File: src/rtl/uart_rx_os.sv
// rtl/uart_rx_os.sv - oversampling UART receiver with majority vote and error flags
//
// Purpose: receives asynchronous serial frames (start, DATA_BITS LSB first,
// optional parity, STOP_BITS stop bits) at OVERSAMPLE samples per bit. Each
// bit value is the 2-of-3 majority of the samples around mid-bit. The received
// word is held on a valid/ready interface together with its error flags.
//
// Ports:
//   clk         system clock
//   rst_n       synchronous reset, active low
//   rx          asynchronous serial line, idle high
//   data        received word, stable while data_valid=1
//   data_valid  word available, held until data_valid&data_ready
//   data_ready  consumer accept
//   parity_err  parity mismatch for the word in data
//   frame_err   a stop bit was sampled low for the word in data
//   overrun     1-cycle pulse: a frame completed while a word was still held
//   busy        receiver is inside a frame
module uart_rx_os #(
  parameter int CLK_FREQ   = 100_000_000,
  parameter int BAUD_RATE  = 115200,
  parameter int OVERSAMPLE = 16,
  parameter int DATA_BITS  = 8,
  parameter int PARITY     = 0,
  parameter int STOP_BITS  = 1
) (
  input  logic                 clk,
  input  logic                 rst_n,
  input  logic                 rx,
  output logic [DATA_BITS-1:0] data,
  output logic                 data_valid,
  input  logic                 data_ready,
  output logic                 parity_err,
  output logic                 frame_err,
  output logic                 overrun,
  output logic                 busy
);

  localparam int DIV_RAW = CLK_FREQ / (BAUD_RATE * OVERSAMPLE);
  localparam int DIV     = (DIV_RAW < 1) ? 1 : DIV_RAW;
  localparam int TW      = (DIV > 1) ? $clog2(DIV) : 1;
  localparam int SW      = $clog2(OVERSAMPLE);
  localparam int BW      = $clog2(DATA_BITS);

  localparam logic [TW-1:0] T_LAST    = TW'(DIV - 1);
  localparam logic [SW-1:0] SC_V0     = SW'(OVERSAMPLE / 2 - 1);
  localparam logic [SW-1:0] SC_V1     = SW'(OVERSAMPLE / 2);
  localparam logic [SW-1:0] SC_V2     = SW'(OVERSAMPLE / 2 + 1);
  localparam logic [SW-1:0] SC_LAST   = SW'(OVERSAMPLE - 1);
  localparam logic [BW-1:0] BIT_LAST  = BW'(DATA_BITS - 1);
  localparam logic          STOP_LAST = (STOP_BITS == 2);

  typedef enum logic [2:0] {S_IDLE, S_START, S_DATA, S_PARITY, S_STOP} state_t;

  state_t               state, state_nx;
  logic                 rx_m, rx_s;
  logic [TW-1:0]        tcnt;
  logic [SW-1:0]        sc;
  logic [1:0]           smp;
  logic [BW-1:0]        bit_cnt;
  logic                 stop_cnt;
  logic [DATA_BITS-1:0] shreg;
  logic                 par_bit;
  logic                 fe_acc;
  logic                 tick, vote_now, wrap, vote, done;
  logic                 par_xor, par_err_calc;

  // The tick divider is parked in IDLE so every frame starts phase-aligned
  // to the detected start edge.
  assign tick     = (state != S_IDLE) && (tcnt == T_LAST);
  assign vote_now = tick && (sc == SC_V2);
  assign wrap     = tick && (sc == SC_LAST);
  assign vote     = (smp[0] & smp[1]) | (smp[0] & rx_s) | (smp[1] & rx_s);
  // Completion happens at the mid-bit vote of the last stop bit so the
  // receiver is back in IDLE early enough to catch a back-to-back start edge.
  assign done     = (state == S_STOP) && vote_now && (stop_cnt == STOP_LAST);
  assign busy     = (state != S_IDLE);

  assign par_xor      = ^{shreg, par_bit};
  assign par_err_calc = (PARITY == 1) ? ~par_xor : ((PARITY == 2) ? par_xor : 1'b0);

  always_ff @(posedge clk) begin
    if (!rst_n) begin
      rx_m <= 1'b1;
      rx_s <= 1'b1;
    end else begin
      rx_m <= rx;
      rx_s <= rx_m;
    end
  end

  always_ff @(posedge clk) begin
    if (!rst_n) state <= S_IDLE;
    else        state <= state_nx;
  end

  always_comb begin
    state_nx = state;
    case (state)
      S_IDLE:   if (!rx_s) state_nx = S_START;
      S_START: begin
        if (vote_now && vote) state_nx = S_IDLE;
        else if (wrap)        state_nx = S_DATA;
      end
      S_DATA:   if (wrap && (bit_cnt == BIT_LAST))
                  state_nx = (PARITY != 0) ? S_PARITY : S_STOP;
      S_PARITY: if (wrap) state_nx = S_STOP;
      S_STOP:   if (done) state_nx = S_IDLE;
      default:  state_nx = S_IDLE;
    endcase
  end

  always_ff @(posedge clk) begin
    if (!rst_n) begin
      tcnt       <= '0;
      sc         <= '0;
      smp        <= '0;
      bit_cnt    <= '0;
      stop_cnt   <= 1'b0;
      shreg      <= '0;
      par_bit    <= 1'b0;
      fe_acc     <= 1'b0;
      data       <= '0;
      data_valid <= 1'b0;
      parity_err <= 1'b0;
      frame_err  <= 1'b0;
      overrun    <= 1'b0;
    end else begin
      overrun <= 1'b0;
      if (state == S_IDLE) begin
        tcnt     <= '0;
        sc       <= '0;
        bit_cnt  <= '0;
        stop_cnt <= 1'b0;
        fe_acc   <= 1'b0;
      end else begin
        tcnt <= tick ? '0 : tcnt + 1'b1;
        if (tick) sc <= (sc == SC_LAST) ? '0 : sc + 1'b1;
        if (tick && (sc == SC_V0)) smp[0] <= rx_s;
        if (tick && (sc == SC_V1)) smp[1] <= rx_s;
        if ((state == S_DATA) && vote_now) shreg <= {vote, shreg[DATA_BITS-1:1]};
        if ((state == S_DATA) && wrap) bit_cnt <= bit_cnt + 1'b1;
        if ((state == S_PARITY) && vote_now) par_bit <= vote;
        if ((state == S_STOP) && vote_now && !vote) fe_acc <= 1'b1;
        if ((state == S_STOP) && wrap) stop_cnt <= stop_cnt + 1'b1;
      end

      if (done) begin
        if (!data_valid || data_ready) begin
          data       <= shreg;
          parity_err <= par_err_calc;
          frame_err  <= fe_acc | ~vote;
          data_valid <= 1'b1;
        end else begin
          overrun <= 1'b1;
        end
      end else if (data_valid && data_ready) begin
        data_valid <= 1'b0;
      end
    end
  end

endmodule

File: config.mk
export PLATFORM = ihp-sg13g2
export DESIGN_NAME = uart_rx_os
export DESIGN_NICKNAME = d
export VERILOG_FILES = /design/src/rtl/uart_rx_os.sv
export SDC_FILE = /design/constraint.sdc
export NUM_CORES = 1
export LEC_CHECK = 0
export BUFFER_PORTS_ARGS = -buffer_cell sg13g2_buf_2
export CORE_ASPECT_RATIO = 0.5
export CORE_MARGIN = 20
export CORE_UTILIZATION = 40
export DETAILED_ROUTE_END_ITERATION = 8
export HOLD_SLACK_MARGIN = 0.15
export PLACE_DENSITY = 0.57
export SETUP_SLACK_MARGIN = 0.1
export SLEW_MARGIN = 30
export SYNTH_ARGS = -nofsm -noshare
export SYNTH_HDL_FRONTEND = slang
export SYNTH_SLANG_ARGS = --single-unit
File: constraint.sdc
create_clock -name clk -period 1.7 [get_ports clk]
set_input_delay 0.51 -clock clk [delete_from_list [all_inputs] [get_ports clk]]
set_output_delay 0.51 -clock clk [all_outputs]
set_load 0.02 [all_outputs]
==> results of run 1 <==
==> placed cells by master (no fill, tap or decap), drive strengths merged, types with 3 or more instances in the layout <==
| master | instances |
|---|---|
| xnor2 | 4 |
| buf | 35 |
| or2 | 3 |
| nor2b | 4 |
| nand2 | 8 |
| nor3 | 6 |
| nor4 | 6 |
| xor2 | 8 |
| or4 | 3 |
| nand4 | 6 |
| a21oi | 7 |
| inv | 13 |
| mux2 | 19 |
| tiehi | 41 |
| and2 | 29 |
| nand3 | 8 |
| dfrbpq | 41 |
| o21ai | 6 |
| nand2b | 6 |
| nor2 | 18 |
==> power groups by stage <==
stage	clock (mW)	sequential, mW	combinational [mW]
6_report	0.430	1.30	0.0353
5_1_grt	0.489	1.30	0.0413
4_1_cts	0.450	1.30	0.0344
3_5_place_dp	0	1.32	0.0343
3_3_place_gp	0	1.32	0.0342
2_1_floorplan	0	1.32	0.0260
==> how the worst max path moves through the flow <==
stage / end / slack (ns) / depth (start not counted)
5_1_grt: bit_cnt[2] / 0.10 / 6
2_1_floorplan: frame_err / 0.44 / 7
3_3_place_gp: data[6] / 0.26 / 6
6_report: busy / 0.22 / 3
4_1_cts: data[2] / 0.22 / 6
3_5_place_dp: data[6] / 0.23 / 6
==> cells by family after synthesis <==
family | synth area share [%]
other | 0.390
AOI/OAI and AO/OA | 3.56
and+or+nand+nor | 24.7
buffers and inverters | 3.51
muxes | 9.26
DFF | 53.9
xor gates and xnor gates | 4.68
==> layer usage <==
| layer | GRT usage [%] | up-vias |
|---|---|---|
| Metal5 | 0 | - |
| Metal4 | 0 | 0 |
| Metal3 | 6.47 | 20 |
| Metal2 | 9.43 | 627 |
| Metal1 | - | 817 |
==> worst reg2reg max path, stage by stage, from the launching register on <==
cell      delay, ns
dfrbpq_1       0.21
nand2b_2       0.16
or3_2          0.20
nor4_2         0.20
nor2b_2        0.17
buf_1          0.21
mux2_1         0.20
==> registers in the layout (all words and copies together) (netlist names) <==
name / cells
smp: 2
rx_s: 1
overrun: 1
shreg: 8
frame_err: 1
data: 8
bit_cnt: 3
tcnt: 6
fe_acc: 1
stop_cnt: 1
data_valid: 1
state: 3
sc: 4
rx_m: 1
==> Yosys cell counts, types with 3 or more instances <==
library cell	instances	area, um^2
or2_1	3	27.2
nand2b_1	5	45.4
nor2b_1	3	27.2
nand2_1	8	58.1
nor4_1	5	54.4
or4_1	3	43.5
buf_1	7	50.8
inv_1	6	32.7
o21ai_1	6	54.4
nand4_1	6	65.3
mux2_1	19	345
and2_1	29	263
a21oi_1	7	63.5
nor2_1	18	131
dfrbpq_1	41	2010
nor3_1	6	54.4
xor2_1	8	116
xnor2_1	4	58.1
nand3_1	8	72.6
==> through the flow <==
step                      hold slack (ns)  setup slack (ns)  std cells  power (mW)
after floorplan                     0.253             0.440        243        1.35
after global placement              0.258             0.263        259        1.35
after detailed placement            0.261             0.227        259        1.35
after CTS                           0.274             0.219        275        1.79
after global routing                0.286             0.101        275        1.83
final                               0.269             0.218        275        1.77
==> layout make-up <==
type                            instances  area (um^2)  share of cell area, %
Inverter                                6         32.7                  0.759
Tie cell                               42          305                   7.09
Clock inverter                          7         38.1                  0.886
Clock buffer                            9          131                   3.04
Sequential cell                        41         2010                   46.7
Timing Repair Buffer                   26          218                   5.06
Multi-Input combinational cell        144         1570                   36.5
==> flow_summary.ini, run 1 <==
[outcome]
status = finished clean

[setup_path]
cp.required_ns = 1.19
slowest_delay_ns = 0.27
crit_start = state[2]
worst-path-buf-inv = 2
cp_cell_sequence = nor3_1 > inv_1 > buf_2
startpoint_type = flip-flop
r2r_start = tcnt[3]
worstPathArrival_ns = 0.97
endpoint_kind = output port
critPathMaxFanout = 6
critPathTopFamily = simple AND/OR/NAND/NOR gates
worst_r2r_path_depth = 6
path_class = flip-flop to output port
reg2reg_to = data[2]
cpMaxStageDelayCell = nor3_1
r2r_slack_ns = 0.23

[routing]
via_per_inst = 5.32
final_antenna_net_count = 0
wl_metal2_um = 2690
dr_wl_metal3_um = 2330
dr.pass1.iters = 4
drt_wl_total_um = 5090
drt-wirelength-per-cell_um = 18.5
drt_iter0_markers = 56
vias = 1464
top_layer = Metal4
drc = 0
route.metal4.wl_um = 67

[floorplanning]
ios = 17
taps = 0
die_h_um = 108
fp.dieArea_mm2 = 0.0191
initial_core_util_pct = 42.7
core-area_mm2 = 0.00873
rows = 17
die_x_um = 176

[yosys]
ys_types = 30
seq_area_frac_synth_pct = 53.9
avgSynthCellArea_um2 = 18.3
yosysWarnings = 1
synth_cells = 203
syn_area_mm2 = 0.00372
ys_ff_latch = 41
ys.flop_type = dfrbpq_1

[timing]
hold_viol_final = 0
slew_viol_final = 0
max_slew_margin_pct = 81.3
min_period_ns = 1.48
clock_skew_ns = 0.00845
worst_pin_slew_ns = 0.469
fmax_ghz = 0.675
tns_ns = 0
grt_setup_unrepaired = false
setup_viol = 0
min_period_over_period_pct = 87.2
drv_fanout = 0

[cells_and_area]
post-route-cell-area_mm2 = 0.00430
area_growth_syn_to_layout_pct = 15.5
diodes = 0
layout-drive-gt1-share_pct = 10.5
fillCellCount = 506
final_core_util_pct = 49.3
layout.nets = 274

[power_and_ir_drop]
power.share.sequential_pct = 73.7
irDropWorstVdd_mv = 2.32
p_sw_share_pct = 14.3
switchingPower_mw = 0.253
leakage_nw = 293
powerDensity_mw_per_mm2 = 411
clock_power_share_pct = 24.3
comb_power_share_pct = 2.0
p_int_mw = 1.52

[clocking]
clk_latency_ns = 0.23
cts-resized-gates = 0
h-tree-depth = 3
cts-root-buf = buf_4
cts.sinks = 41
cts_setup_buffers = 0
hold_buffers = 0
clock_path_buffers = 2
cts_tree = done
numCtsBuffers = 9
clk_pin_slew_ns = 0.05

[global_route]
grt_pass1_vias = 1516
grt_antenna_before_repair = 0
grt_pass1_wl_um = 8540
track_usage_pct = 3.89
grt_start_max_net_pins = 9
overflow = 0

[placed_design]
dpl_cell_area_mm2 = 0.00413
dp_hpwl_um = 3860
port_buffers = 15
place.gp.congestion = 0.465

[job]
max_cap_viol_count = 0

[worst_hold_path]
min_path_cells = 1
hold_path_startpoint = rx_m
hold_path_end = rx_s
holdCritPathClass = flip-flop to flip-flop
Note: power is estimated with default switching activity, not from simulation.
==> run 2, diff against run 1 <==
--- a/config.mk
+++ b/config.mk
@@ -8,10 +8,12 @@
 export BUFFER_PORTS_ARGS = -buffer_cell sg13g2_buf_2
 export CORE_ASPECT_RATIO = 0.5
 export CORE_MARGIN = 20
-export CORE_UTILIZATION = 40
+export CORE_UTILIZATION = 30
+export CTS_BUF_LIST = sg13g2_buf_16
 export DETAILED_ROUTE_END_ITERATION = 8
+export GPL_ROUTABILITY_DRIVEN = 1
 export HOLD_SLACK_MARGIN = 0.15
-export PLACE_DENSITY = 0.57
+export PLACE_DENSITY = 0.45
 export SETUP_SLACK_MARGIN = 0.1
 export SLEW_MARGIN = 30
 export SYNTH_ARGS = -nofsm -noshare
==> run 2 against run 1 <==
Net effect: non-clock buffer count grew 3; maximum frequency grew 3.3%; utilization shrank 11 points; largest cell class unchanged; largest power group unchanged.
==> flow_summary.ini, run 2 (synthesized netlist as in run 1, its figures left out) <==
[outcome]
status = finished clean

[placed_design]
place.gp.congestion = 0.461
dp_hpwl_um = 4180
port_buffers = 15
place_ws_ns = 0.256

[power_and_ir_drop]
powerDensity_mw_per_mm2 = 531
comb_power_share_pct = 1.5
clock_power_share_pct = 44.9
irDropWorstVdd_mv = 3.83
power.share.sequential_pct = 53.6
finalPower_mw = 2.44
p_sw_share_pct = 14.2
switchingPower_mw = 0.347
p_int_mw = 2.10
leakage_nw = 472

[setup_path]
worstPathArrival_ns = 0.92
path_class = flip-flop to output port
startpoint_type = flip-flop
cpMaxStageDelayCell = nor3_1
cp_cell_sequence = nor3_1 > inv_1 > buf_2
worst-path-buf-inv = 2
endpoint_kind = output port
critPathTopFamily = simple AND/OR/NAND/NOR gates
slowest_delay_ns = 0.28
cp.required_ns = 1.19
critPathMaxFanout = 6

[timing]
max_slew_margin_pct = 84.4
slew_viol_final = 0
worst_pin_slew_ns = 0.392
drv_fanout = 0
min_period_ns = 1.43
clock_skew_ns = 0.00273
setup_viol = 0
grt_setup_unrepaired = false
fin_ws_ns = 0.266
hold_viol_final = 0
min_period_over_period_pct = 84.4
tns_ns = 0
fmax_ghz = 0.697

[routing]
final_antenna_net_count = 0
drt_wl_total_um = 5510
dr_wl_metal3_um = 2590
drt-wirelength-per-cell_um = 19.8
via_per_inst = 5.19
drt_iter0_markers = 40
vias = 1442
wl_metal2_um = 2920
dr.pass1.iters = 4
route.metal4.wl_um = 5
drc = 0

[cells_and_area]
layout-drive-gt1-share_pct = 10.4
final_cell_mix = dfrbpq_1 (41), tiehi (41), and2_1 (29)
final-seq-area_mm2 = 0.00201
fillCellCount = 762
layout.nets = 277
multiInputGateArea_mm2 = 0.00157
area_growth_syn_to_layout_pct = 23.6
reg.largest.list = data (8), shreg (8), tcnt (6)
diodes = 0

[clocking]
cts_tree = done
clk_pin_slew_ns = 0.02
cts.sinks = 41
h-tree-depth = 3
clock_path_buffers = 2
numCtsBuffers = 9
cts_setup_buffers = 0
cts-resized-gates = 0
hold_buffers = 0
cts-root-buf = buf_16
clk_latency_ns = 0.16

[global_route]
overflow = 0
grt_pass1_vias = 1505
grt_antenna_before_repair = 0
grt_pass1_wl_um = 9120
grt_start_max_net_pins = 9
track_usage_pct = 3.48

[floorplanning]
core-area_mm2 = 0.0119
die_x_um = 198
rows = 20
initial_core_util_pct = 31.4
fp.dieArea_mm2 = 0.0235
die_h_um = 119
taps = 0
ios = 17

[worst_hold_path]
holdCritPathClass = flip-flop to flip-flop

[job]
max_cap_viol_count = 0
[run 2: cell count changes in the layout (fill, tap and decap cells not counted)]
| cell | previous run | this run |
|---|---|---|
| buf_16 | 0 | 9 |
| buf_1 | 10 | 13 |
| buf_4 | 9 | 0 |
[run 2: final cells by class]
cell class / instances / area share, %
timing repair buffer: 29 / 5.21
sequential: 41 / 43.7
clock inverter: 7 / 0.828
inverter: 6 / 0.710
tie: 42 / 6.62
clock buffer: 9 / 8.87
multi-input combinational: 144 / 34.1
[run 2: metal layers]
metal	global-route usage (%)	vias up	share of wire, %
Metal5	0	-	0
Metal4	0	0	0.091
Metal3	5.94	2	47
Metal2	8.26	615	53
Metal1	-	825	-
[run 2: power by group through the flow]
| stage | Sequential (mW) | Combinational (mW) | Clock (mW) |
|---|---|---|---|
| after global placement | 1.32 | 0.0362 | 0 |
| final | 1.31 | 0.0364 | 1.10 |
| after global routing | 1.31 | 0.0431 | 1.17 |
| after detailed placement | 1.32 | 0.0361 | 0 |
| after CTS | 1.31 | 0.0362 | 1.13 |
| after floorplan | 1.32 | 0.0260 | 0 |
[run 2: stage by stage]
step                utilization, %  cell area, um^2  hold WS [ns]  cells
detailed placement            35.0             4150         0.271    262
global route                  38.8             4600         0.283    278
CTS                           38.8             4600         0.272    278
global placement              35.0             4150         0.261    262
floorplan                        -             4010         0.253    243
finish                        38.8             4600         0.270    278
[run 2: path summary, 6_finish.rpt]
kind             from  endpoint  slack [ns]  cells past startpoint
max          state[2]      busy        0.27                      3
max reg2reg   tcnt[0]  shreg[3]        0.27                      7
min reg2reg      rx_m      rx_s        0.27                      1
min              rx_m      rx_s        0.27                      1
==> run 3, diff against run 2 <==
--- a/config.mk
+++ b/config.mk
@@ -13,7 +13,7 @@
 export DETAILED_ROUTE_END_ITERATION = 8
 export GPL_ROUTABILITY_DRIVEN = 1
 export HOLD_SLACK_MARGIN = 0.15
-export PLACE_DENSITY = 0.45
+export PLACE_DENSITY = 0.47
 export SETUP_SLACK_MARGIN = 0.1
 export SLEW_MARGIN = 30
 export SYNTH_ARGS = -nofsm -noshare
==> constraint.sdc (replaced) <==
create_clock -name clk -period 1.2 [get_ports clk]
set_input_delay 0.36 -clock clk [delete_from_list [all_inputs] [get_ports clk]]
set_output_delay 0.36 -clock clk [all_outputs]
set_load 0.02 [all_outputs]
==> run 3 against run 2 <==
Net effect: the flow now finishes with violations (setup timing); clock skew is 0.0029 ns higher; setup slack worse by 0.29 ns; die area stayed put; first-iteration DRC count is 130% higher; sequential cell count stayed put; largest cell class unchanged; largest power group unchanged.
==> flow_summary.ini, run 3 (synthesized netlist as in run 1, its figures left out) <==
[routing]
drc = 0
vias = 1626
drt-wirelength-per-cell_um = 18.9
drt_wl_total_um = 6110
dr.pass1.iters = 4
final_antenna_net_count = 0
via_per_inst = 5.02
drt_iter0_markers = 93

[power_and_ir_drop]
powerDensity_mw_per_mm2 = 684
leakage_nw = 447
irDropWorstVdd_mv = 7.54

[worst_hold_path]
holdCritPathClass = flip-flop to flip-flop

[cells_and_area]
layout.nets = 323
area_growth_syn_to_layout_pct = 37.0
layout-drive-gt1-share_pct = 17.6
reg.largest.list = data (8), shreg (8), tcnt (6)
final-seq-area_mm2 = 0.00202
fillCellCount = 747
layout.cells.non_filler = 324
diodes = 0
multiInputGateArea_mm2 = 0.00165
final_cell_mix = buf_1 (47), tiehi (41), dfrbpq_1 (36)
post-route-cell-area_mm2 = 0.00510
final_common_cell = buf_1

[placed_design]
dp_hpwl_um = 4450
place.gp.congestion = 0.462
port_buffers = 15
place_inst = 285
dpl_cell_area_mm2 = 0.00438

[timing]
min_period_ns = 1.23
worst_pin_slew_ns = 0.186
fin_ws_ns = -0.0275
hold_viol_final = 0
drv_fanout = 0
tns_ns = -0.0481
grt_setup_unrepaired = true
slew_viol_final = 0
setup_viol = 2
min_period_over_period_pct = 102
max_slew_margin_pct = 92.6
clock_skew_ns = 0.00559
fmax_ghz = 0.815

[floorplanning]
fp.dieArea_mm2 = 0.0235
initial_core_util_pct = 31.4
rows = 20
die_x_um = 198
ios = 17
die_h_um = 119
core-area_mm2 = 0.0119
taps = 0

[setup_path]
critPathMaxFanout = 5
startpoint_type = flip-flop
path_class = flip-flop to flip-flop
slowest_delay_ns = 0.20
cpMaxStageDelayCell = nor4_2
endpoint_kind = flip-flop
worstPathArrival_ns = 1.26
cp.required_ns = 1.24
cp_cell_sequence = nand3_1 > buf_2 > buf_1 > buf_2 > nor4_2 > nand3_1 > xor2_1 > nor2_1

[clocking]
cts.sinks = 41
cts-root-buf = buf_16
clk_latency_ns = 0.16
cts_tree = done
h-tree-depth = 3
numCtsBuffers = 9
clock_path_buffers = 2
clk_pin_slew_ns = 0.02

[global_route]
grt_start_max_net_pins = 9
track_usage_pct = 3.67
grt_antenna_before_repair = 0
overflow = 0
grt_pass1_vias = 1669
grt_pass1_wl_um = 9780

[job]
max_cap_viol_count = 0

[outcome]
status = finished with violations
violations = setup timing
## run 3: changes by cell type in the layout (fill, tap and decap cells not counted), moves of 2 or more
cell and delta:
dfrbpq_1 -5, buf_2 +7, nor4_2 +3, dfrbpq_2 +5, nor4_1 -3, nor3_2 +5
buf_1 +34, buf_4 +2, nor3_1 -5, buf_8 +3
## run 3: area by class of cell
class                           count  area share [%]
Inverter                            6           0.676
Clock buffer                        9            8.00
Sequential cell                    41            39.6
Multi-Input combinational cell    144            32.3
Tie cell                           42            5.98
Timing Repair Buffer               75            12.7
Clock inverter                      7           0.747
## run 3: final timing paths
path	from	to	slack, ns	cells after the start
max	tcnt[4]	sc[2]	-0.03	8
min	rx_m	rx_s	0.26	1
max reg2reg	tcnt[4]	sc[2]	-0.03	8
min reg2reg	rx_m	rx_s	0.26	1
## run 3: through the flow
stage | hold slack [ns] | setup slack [ns] | power, mW | utilization [%]
floorplan | 0.253 | 0.0199 | 1.91 | -
global placement | 0.254 | -0.0604 | 1.93 | 36.9
detailed placement | 0.260 | -0.0937 | 1.93 | 36.9
CTS | 0.268 | -0.0135 | 3.52 | 42.2
global route | 0.271 | -0.0911 | 3.59 | 43.0
finish | 0.263 | -0.0275 | 3.49 | 43.0
## run 3: report_power, final
part	internal [mW]	switching, mW
registers	1.85	0.00320
logic	0.0224	0.0433
clock network	1.11	0.458
total	2.98	0.504
## run 3: routing by layer
layer   share of wire, %  global-route usage (%)  wire length [um]
Metal5                 0                       0                 0
Metal4              0.87                       0                53
Metal3                43                    5.78              2650
Metal2                56                    9.33              3400
## run 3: what timing repair did
item | in CTS | in global routing
hold buffers | 0 | 0
pin swaps | 17 | 8
setup buffers | 16 | 7
gates resized for setup | 12 | 10
setup endpoints to repair | 32 | 33
## run 3: critical path: cells and delay by family, from the launching register on
kind | cells | cell delay, ns
and+or+nand+nor | 4 | 0.52
buffers and inverters | 3 | 0.29
DFF | 1 | 0.18
xor gates and xnor gates | 1 | 0.12
